===== config.mk =====
export PLATFORM = asap7
export DESIGN_NAME = config_responder
export DESIGN_NICKNAME = d
export VERILOG_FILES = /design/src/rtl/config_responder.sv
export SDC_FILE = /design/constraint.sdc
export NUM_CORES = 1
export LEC_CHECK = 0
export BUFFER_PORTS_ARGS = -buffer_cell BUFx4_ASAP7_75t_R
export CORE_ASPECT_RATIO = 0.75
export CORE_MARGIN = 1
export CORE_UTILIZATION = 37
export CORNER = BC
export CTS_CLUSTER_DIAMETER = 40
export DETAILED_ROUTE_END_ITERATION = 16
export PLACE_DENSITY_LB_ADDON = 0.25
export SYNTH_ARGS = -nofsm -noshare
export SYNTH_HDL_FRONTEND = slang
export SYNTH_SLANG_ARGS = --single-unit

===== constraint.sdc =====
# times in ps, capacitances in fF
create_clock -name clk -period 280 [get_ports clk]
set_input_delay 14 -clock clk [delete_from_list [all_inputs] [get_ports clk]]
set_output_delay 14 -clock clk [all_outputs]
set_load 3 [all_outputs]

===== src/rtl/config_responder.sv =====
// Chip-side packet responder: decodes 64-bit UART config packets,
// drives regmap write/read strobes and builds the odd-parity reply.
module config_responder #(
   parameter int         WIDTH     = 64,
   parameter int         REGNUM    = 256,
   parameter logic [7:0] GLOBAL_ID = 8'd255,
   parameter int         CNT_WIDTH = 8
) (
   input  logic                 clk,
   input  logic                 reset,
   input  logic [7:0]           chip_id,
   input  logic                 rx_valid,
   input  logic [WIDTH-2:0]     rx_data,
   input  logic                 parity_error,
   output logic                 uld_rx_data,
   output logic                 regmap_we,
   output logic                 regmap_re,
   output logic [7:0]           regmap_addr,
   output logic [7:0]           regmap_wdata,
   input  logic [7:0]           regmap_rdata,
   output logic [WIDTH-1:0]     tx_data,
   output logic                 tx_valid,
   input  logic                 tx_ready,
   output logic                 busy,
   output logic [CNT_WIDTH-1:0] parity_err_cnt,
   output logic [CNT_WIDTH-1:0] drop_cnt
);

   typedef enum logic [2:0] {
      S_IDLE,
      S_DECODE,
      S_WRITE,
      S_READ,
      S_READ_WAIT,
      S_REPLY
   } state_t;

   localparam logic [CNT_WIDTH-1:0] CNT_ONE = CNT_WIDTH'(1);

   state_t                 r_state;
   logic [1:0]             r_type;
   logic [7:0]             r_id;
   logic [7:0]             r_addr;
   logic [7:0]             r_wdata;
   logic [7:0]             r_data;
   logic                   r_perr;
   logic                   r_uld;
   logic                   r_we;
   logic                   r_re;
   logic [WIDTH-1:0]       r_tx_data;
   logic                   r_tx_valid;
   logic [CNT_WIDTH-1:0]   r_perr_cnt;
   logic [CNT_WIDTH-1:0]   r_drop_cnt;

   logic                   w_addr_ok;
   logic                   w_foreign;
   logic [WIDTH-2:0]       w_body;
   logic [WIDTH-1:0]       w_reply;
   logic                   w_unused;

   assign w_addr_ok = (32'(r_addr) < 32'(REGNUM));
   assign w_foreign = (r_id != chip_id) && (r_id != GLOBAL_ID);

   // Reply always carries our own ID, even when answering a broadcast
   assign w_body  = {1'b1, {(WIDTH-28){1'b0}}, r_data, r_addr, chip_id, r_type};
   assign w_reply = {~^w_body, w_body};

   assign w_unused = ^rx_data[WIDTH-2:26];

   always_ff @(posedge clk or posedge reset) begin
      if (reset) begin
         r_state    <= S_IDLE;
         r_type     <= '0;
         r_id       <= '0;
         r_addr     <= '0;
         r_wdata    <= '0;
         r_data     <= '0;
         r_perr     <= 1'b0;
         r_uld      <= 1'b0;
         r_we       <= 1'b0;
         r_re       <= 1'b0;
         r_tx_data  <= '0;
         r_tx_valid <= 1'b0;
         r_perr_cnt <= '0;
         r_drop_cnt <= '0;
      end else begin
         r_uld <= 1'b0;
         r_we  <= 1'b0;
         r_re  <= 1'b0;
         unique case (r_state)
            S_IDLE: begin
               if (rx_valid) begin
                  r_type  <= rx_data[1:0];
                  r_id    <= rx_data[9:2];
                  r_addr  <= rx_data[17:10];
                  r_wdata <= rx_data[25:18];
                  r_perr  <= parity_error;
                  r_uld   <= 1'b1;
                  r_state <= S_DECODE;
               end
            end
            S_DECODE: begin
               if (r_perr) begin
                  if (r_perr_cnt != '1)
                     r_perr_cnt <= r_perr_cnt + CNT_ONE;
                  r_state <= S_IDLE;
               end else if (!r_type[1] || w_foreign) begin
                  if (r_drop_cnt != '1)
                     r_drop_cnt <= r_drop_cnt + CNT_ONE;
                  r_state <= S_IDLE;
               end else if (r_type[0]) begin
                  r_re    <= w_addr_ok;
                  r_state <= S_READ;
               end else begin
                  r_we    <= w_addr_ok;
                  r_state <= S_WRITE;
               end
            end
            S_WRITE: begin
               r_data  <= r_wdata;
               r_state <= S_REPLY;
            end
            S_READ: begin
               r_state <= S_READ_WAIT;
            end
            S_READ_WAIT: begin
               r_data  <= w_addr_ok ? regmap_rdata : 8'h00;
               r_state <= S_REPLY;
            end
            S_REPLY: begin
               // First cycle loads the reply, then hold until accepted
               if (!r_tx_valid) begin
                  r_tx_data  <= w_reply;
                  r_tx_valid <= 1'b1;
               end else if (tx_ready) begin
                  r_tx_valid <= 1'b0;
                  r_state    <= S_IDLE;
               end
            end
            default: r_state <= S_IDLE;
         endcase
      end
   end

   assign uld_rx_data    = r_uld;
   assign regmap_we      = r_we;
   assign regmap_re      = r_re;
   assign regmap_addr    = r_addr;
   assign regmap_wdata   = r_wdata;
   assign tx_data        = r_tx_data;
   assign tx_valid       = r_tx_valid;
   assign busy           = (r_state != S_IDLE);
   assign parity_err_cnt = r_perr_cnt;
   assign drop_cnt       = r_drop_cnt;

endmodule


==> out/results.txt, run 1 <==
Across the VDD grid, the largest voltage drop is 0.00969 V. The die height is 13.7 um. From left edge to right edge, the die measures 17.6 um. Number of global-route vias before repair: 4855. Once detailed placement completed, the half-perimeter wirelength came to 1.12 mm. For the worst setup path, the data arrival time is 229 ps. The worst path needs 243 ps of the cycle, external delays included. CTS saw 86 sinks.

The remaining max-slew budget at the tightest pin is 72.1%, and the number of warnings reported in the yosys synthesis log is 1. Share of the core filled with cells in the final layout: 50.9%. The proportion of layout cells with a drive suffix above 1 is 44.1%, and the total track usage is 8.04%.

Clock-pin slew was measured on the worst setup and hold paths at 20 ps. In this run the critical register-to-register path is launched from drop_cnt[1]. The run finished with clean final reports. In this design, the critical path's most frequently occurring cell is BUFx3. The clock tree synthesis step divided the H-tree into 3 levels.

DFFASRHQNx1 takes more of the synthesized area than any other cell. The tools report the max-slew violation total from the final report as 0. The power density over cell area came out at 34300 nW/um2. The sequential area share after synthesis was 48.5%.

The most critical setup path has its startpoint at r_state[2]. For flop-to-flop paths, the worst setup slack is 46 ps. TritonCTS built the clock tree. The wire length on M4 came out at 157 um. The effective utilization at floorplan is 38.2%, and the final worst clock skew is 3.31 ps. The slowest stage of the critical path is the DFFASRHQNx1 cell. The leakage power was 45.1 nW; the wire length per cell was 1.88 um.

The worst setup path is captured at a primary output. At the end of routability-driven placement, the weighted congestion stood at 0.561. Global-route wire length before repair: 2.42 mm. The path type of the worst min-delay path is in -> async. Summed over its instances, the top area cell type makes up 48.5% of the synthesized netlist area. The tools report the layout filler cell count as 938. Synthesis-to-finish area growth: 33.2%. For the worst setup path, the data required time is 266 ps.

The tools report the total CTS buffers as 9. Dividing the synthesized area by the synthesized cell count gives 0.143 um2. Number of nets in the layout: 815. For the worst-skew pair, the clock arrives at the later sink with an insertion delay of 49 ps.

After synthesis, the netlist uses 28 different library cells. Measured in cells, the most critical reg-to-reg path has a length of 6. The type of the worst setup path was reg -> out.

The logs give 176 um2 for the floorplan core area and 0 ps for the sum of negative setup slack. The die footprint is 240 um2. Input and output buffers added on the ports amount to 111. Along the worst path, the maximum fanout reaches 21. For the overall via count from detail_route, the log shows 5042. The endpoint identified for the worst register-to-register timing path is drop_cnt[4]. In this run the core area contains 42 standard-cell rows. Summing all multi-input logic gate instances after layout gives 26.1 um2.

The slew of the pin with the lowest slew margin works out to 89.2 ps. The kind of launch point of the worst setup path was a flip-flop. For this run, the detailed router's first-pass iteration total came to 4. The part of the cycle the worst path needs is 86.9%, and the M3 wire length is 696 um.

The overall power was 0.00307 W. The count of nets left with antenna violations once routing finished came out at 0. Setup violations remaining at the end of the flow were counted as 0.

The DRC violations left was 0; the delay of the slowest cell on the worst path was 52 ps. The post-CTS repair timing setup buffer count was 0. Max-cap violations in this run came to 0. For the number of hold violations in the final report, the log shows 0. The critical path goes through BUFx3, AND3x1, BUFx3, INVx1, BUFx4. In this run the worst setup path terminates at busy. Setup repair after global routing left no endpoint under its margin.

Using the TritonRoute via totals, the vias-per-cell ratio works out to 6.16. The initial DRC count was 95. Summing all flip-flop and latch instances after layout gives 32.6 um2. For the number of cells produced by synthesis, the log shows 469. The number of antenna diodes in the final layout is 0.

Sorting the synthesized cells by area gives the leading types as DFFASRHQNx1 (49%), OA21x2 (9.6%), XNOR2x2 (9.1%). For this run the aggregate overflow at the end of global routing stands at 0. The detailed router put a total of 605 um of wire on M2.

The total of flip-flops plus latches after synthesis came out at 86. Derived from the worst setup path, the maximum achievable clock frequency is 4110 MHz. The final wirelength is 1.54 mm.

The maximum number of pins on one net before global-route repair is 48, and the maximum buffer depth of the clock tree is 2. The I/O pin total was 185; the post-synth design cell area was 67.2 um2. CTS placed an instance of BUFx4 at the clock tree root.
## logic make-up (layout without fill, tap and decap cells)
logic type | Yosys count | after routing | share of synthesized area [%]
buffers and inverters | 147 | 293 | 12.5
AOI/OAI and AO/OA | 143 | 143 | 21.7
DFF | 86 | 86 | 48.5
and+or+nand+nor | 48 | 48 | 6.84
xor gates and xnor gates | 43 | 43 | 10.3
other | 2 | 122 | 0.130
## Yosys cell counts
cell type and count:
DFFASRHQNx1 86, INVx1 81, BUFx2 64, OA21x2 63
AO21x1 58, XNOR2x2 38, NAND2x1 15, OR4x1 9
AO221x1 8, OAI22x1 8, AND2x2 5, OR3x1 5
OR5x1 5, AND3x1 4, OAI21x1 3, XOR2x2 3
AND4x1 2, XNOR2x1 2, AOI21x1 1, AOI22x1 1
BUFx3 1, INVx3 1, NOR2x1 1, NOR3x1 1
OA22x2 1, OR3x2 1, TIEHIx1 1, TIELOx1 1
## critical path, delay by kind of cell, from the launching register on
kind	cells	cell delay, ps
flip-flops	1	52
AND/OR/NAND/NOR	1	26
buffers and inverters	4	100
## cells in the final DEF, fill, tap and decap left out, types with 4 or more instances in the layout
cell type    synthesis  routed
BUFx4                0     120
DFFASRHQNx1         86      86
TIEHIx1              1      86
INVx1               81      80
BUFx2               64      75
OA21x2              63      63
AO21x1              58      58
XNOR2x2             38      38
TIELOx1              1      36
NAND2x1             15      15
BUFx3                1      10
OR4x1                9       9
OAI22x1              8       8
AO221x1              8       8
OR5x1                5       5
OR3x1                5       5
AND2x2               5       5
AND3x1               4       4
## registers in the layout, summed over array words and instances, names as in the netlist
| name | count |
|---|---|
| drop_cnt | 8 |
| parity_err_cnt | 8 |
| r_data | 8 |
| r_id | 8 |
| r_perr | 1 |
| r_state | 3 |
| r_type | 2 |
| regmap_addr | 8 |
| regmap_re | 1 |
| regmap_wdata | 8 |
| regmap_we | 1 |
| tx_data | 28 |
| tx_valid | 1 |
| uld_rx_data | 1 |
## per-layer routing
metal / global-route usage, % / share of wire (%)
M7: 0 / 0
M6: 0 / 0
M5: 2.64 / 5.2
M4: 3.37 / 10
M3: 15.0 / 45
M2: 18.6 / 39
## timing repair
item,4_1_cts,5_1_grt
gates resized for setup,0,0
hold buffers,73,0
hold endpoints to repair,55,0
## through the flow
| step | instances | hold slack [ps] | setup WS, ps | cell area [um2] |
|---|---|---|---|---|
| 2_1_floorplan | 589 | 18.9 | 66.5 | 72.4 |
| 3_3_place_gp | 731 | 33.9 | 52.7 | 82.6 |
| 3_5_place_dp | 731 | 35.1 | 49.5 | 82.6 |
| 4_1_cts | 819 | 5.29 | 33.9 | 89.5 |
| 5_1_grt | 819 | 1.95 | 25.9 | 89.5 |
| 6_report | 819 | 3.16 | 36.8 | 89.5 |
## final cells by class
cell class / instances / share of cell area, %
Clock buffer: 12 / 1.45
Clock inverter: 3 / 0.261
Inverter: 82 / 4.06
Multi-Input combinational cell: 234 / 29.2
Sequential cell: 86 / 36.4
Tap cell: 84 / 2.74
Tie cell: 122 / 5.96
Timing Repair Buffer: 196 / 19.9
## worst min path at each step
| stage | to | slack [ps] | cells past startpoint |
|---|---|---|---|
| floorplan | regmap_addr[4] | 19 | 1 |
| global placement | r_id[3] | 34 | 2 |
| detailed placement | r_id[3] | 35 | 2 |
| CTS | r_id[1] | 5 | 4 |
| global route | r_id[3] | 2 | 4 |
| finish | r_id[3] | 3 | 4 |
## where the power goes
group          internal, W  total [W]  switching (W)
clock network     0.000116   0.000273       0.000157
registers         0.000759   0.000923       0.000164
logic              0.00109    0.00188       0.000786
No activity file was read; power rests on OpenSTA's default activity.
==> inputs of run 2 (changes only) <==
--- a/config.mk
+++ b/config.mk
@@ -7,7 +7,7 @@
 export LEC_CHECK = 0
 export BUFFER_PORTS_ARGS = -buffer_cell BUFx4_ASAP7_75t_R
 export CORE_ASPECT_RATIO = 0.75
-export CORE_MARGIN = 1
+export CORE_MARGIN = 1.2
 export CORE_UTILIZATION = 37
 export CORNER = BC
 export CTS_CLUSTER_DIAMETER = 40
==> out/results.txt, run 2 (synthesis gave the netlist of run 1 again) <==
The flow ran to the end, and the final reports show no timing, DRC or antenna violations. The proportion of layout cells with a drive suffix above 1 was 43.9% (-0.15 points). The run gives 0 (unchanged) as the final number of setup-violating endpoints.

The worst hold path belongs to the class in -> async. The run gives 0 (unchanged) as the count of antenna-violating nets left after detailed routing. The overall via count from detail_route was 5113 (+1.4%); the sum of negative setup slack was 0 ps (unchanged). The maximum number of pins on one net before global-route repair was 34 (-29%). The wire length per cell was 1.91 um (+1.8%). The final worst hold slack came out at 0.541 ps (-2.62 ps).

Nature of the critical path endpoint: a primary output. The overall power is 0.00307 W (about the same), and the total CTS buffers is 9 (unchanged). For the final non-filler cell total, the log shows 817 (-0.24%).

The die height came out at 14.1 um (+2.9%). The signal on the critical path passes through BUFx3, AND3x1, BUFx3, INVx1, BUFx4. STA classifies the critical path startpoint as a flip-flop. Post-CTS repair timing setup buffer count: 0 (unchanged). The logs give 0 (unchanged) for the post-cts gate resize count and 4736 (-2.5%) for the number of global-route vias before repair. The number of placed cells counting well taps is 732 (+0.14%). For the TritonCTS sink count, the log shows 86 (unchanged). The maximum level of the CTS H-tree was 3 (unchanged).

The critical-path maximum fanout works out to 21 (unchanged). The run gives 0.589 (+5.0%) as the routability-driven placement congestion ratio. The clock edge transition at the registers on the reported setup and hold paths works out to 18 ps (-2 ps). The root buffer cell chosen for the clock tree is BUFx4. The number of flip-flops under the largest register name is 28 (unchanged), and the number of hold violations in the final report is 0 (unchanged). The flop-to-flop setup slack was 48 ps (+2 ps).

The critical path is of the reg -> out type. The standard-cell row count was 42 (unchanged). The logs give 0 (unchanged) for the DRC violations left and 1.56 mm (+1.6%) for the final wirelength.

The tools report the final worst clock skew as 2.81 ps (-0.497 ps). The peak supply drop was 0.0102 V (+5.0%). The mean number of vias per cell works out to 6.26 (+1.7%).

The number of max-capacitance violations reported is 0 (unchanged), and the initial DRC count is 78 (-18%). The number of buffers added on ports is 111 (unchanged). The leakage power is 45.1 nW (about the same). The number of nets in the layout is 815 (unchanged). Leaving out fill and tap cells, the most frequent cells in the layout are BUFx4 (120), DFFASRHQNx1 (86), TIEHIx1 (86), INVx1 (80), BUFx2 (73). The delay of the slowest cell on the worst path came out at 52 ps (about the same). Setup repair after global routing left no endpoint under its margin. The floorplan core area is 176 um2 (unchanged). The run gives 1.16 mm (+3.2%) as the placed wire-length estimate after detailed placement. TritonCTS built the clock tree. The die span in x came out at 18.0 um (+2.3%).

The I/O pin total was 185 (unchanged). The library cell used most frequently in the layout, excluding fill and tap cells, is BUFx4. The die footprint is 253 um2 (+5.3%).

By instance count, the cell type seen most on the critical path is BUFx3. The run gives 4 (unchanged) as the number of search-and-repair iterations in the first detailed-routing pass. The final critical delay including setup and external delays works out to 243 ps (-0.343 ps). The layout filler cell count was 914 (-2.6%); the remaining max-slew budget at the tightest pin was 59.8% (-12 points). The number of inserted diodes was 0 (unchanged); the endpoint arrival time on the critical path was 229 ps (about the same). For the maximum buffer depth of the clock tree, the log shows 2 (unchanged). The highest achievable clock rate was 4120 MHz (+0.14%). For the total track usage, the log shows 7.57% (-0.47 points). Endpoint required time on the critical path: 266 ps (about the same). The power density over cell area works out to 34400 nW/um2 (about the same). Synthesis-to-finish area growth: 33.1% (about the same). The tools report the residual overflow from global routing as 0 (unchanged). The slew of the pin with the lowest slew margin came out at 129 ps (+39.4 ps). The insertion delay of the later-clocked pin in the worst-skew pair was 48 ps (about the same); the global-route wire length before repair was 2.41 mm (-0.12%). The largest individual stage delay along the critical path comes from the cell DFFASRHQNx1.

For the effective utilization at floorplan, the log shows 38.2% (unchanged). The part of the cycle the worst path needs is 86.7% (-0.12 points). The max-slew violation total from the final report is 0 (unchanged).
run 2: final timing paths:
path                               end        start  cells after the start
setup / recovery                  busy   r_state[2]                      5
hold / removal                 r_id[3]        reset                      3
setup reg to reg           drop_cnt[4]  drop_cnt[1]                      6
hold reg to reg            drop_cnt[7]  drop_cnt[7]                      1
max in group asynchronous  tx_data[20]        reset                      4
min in group clk               r_id[5]   rx_data[7]                      4
run 2: routing by layer:
metal	routed length, um	GRT usage, %
M7	0	0
M6	0	0
M5	80	2.58
M4	155	3.06
M3	707	14.3
M2	620	17.3
run 2: critical path: cells and delay by family, from the launching register on:
family,cells,cell delay (ps)
DFF,1,52
and+or+nand+nor,1,25
buffers and inverters,4,100
run 2: what timing repair did:
item,CTS,global route
hold buffers,72,0
setup endpoints to repair,0,0
hold endpoints to repair,66,0
run 2: report_power, final:
part	total, W	switching [W]	internal, W
registers	0.000924	0.000164	0.000759
logic	0.00188	0.000786	0.00109
clock network	0.000273	0.000149	0.000123
run 2: final cells by class:
type	instances	area, um2	area share (%)
clock inverters	1	0.0729	0.0815
well taps	84	2.45	2.74
flip-flops and latches	86	32.6	36.5
tie cells	122	5.34	5.97
inverters	82	3.63	4.06
clock buffers	12	1.40	1.57
multi-input cells	234	26.1	29.2
repair buffers	196	17.8	19.9
run 2: per-stage QoR:
step / utilization, % / instance area [um2] / setup WS [ps]
6_report: 50.9 / 89.4 / 37.1
5_1_grt: 50.9 / 89.4 / 28.1
4_1_cts: 50.9 / 89.4 / 34.7
3_5_place_dp: 47.1 / 82.7 / 50.2
3_3_place_gp: 47.1 / 82.7 / 52.5
2_1_floorplan: - / 72.4 / 66.5
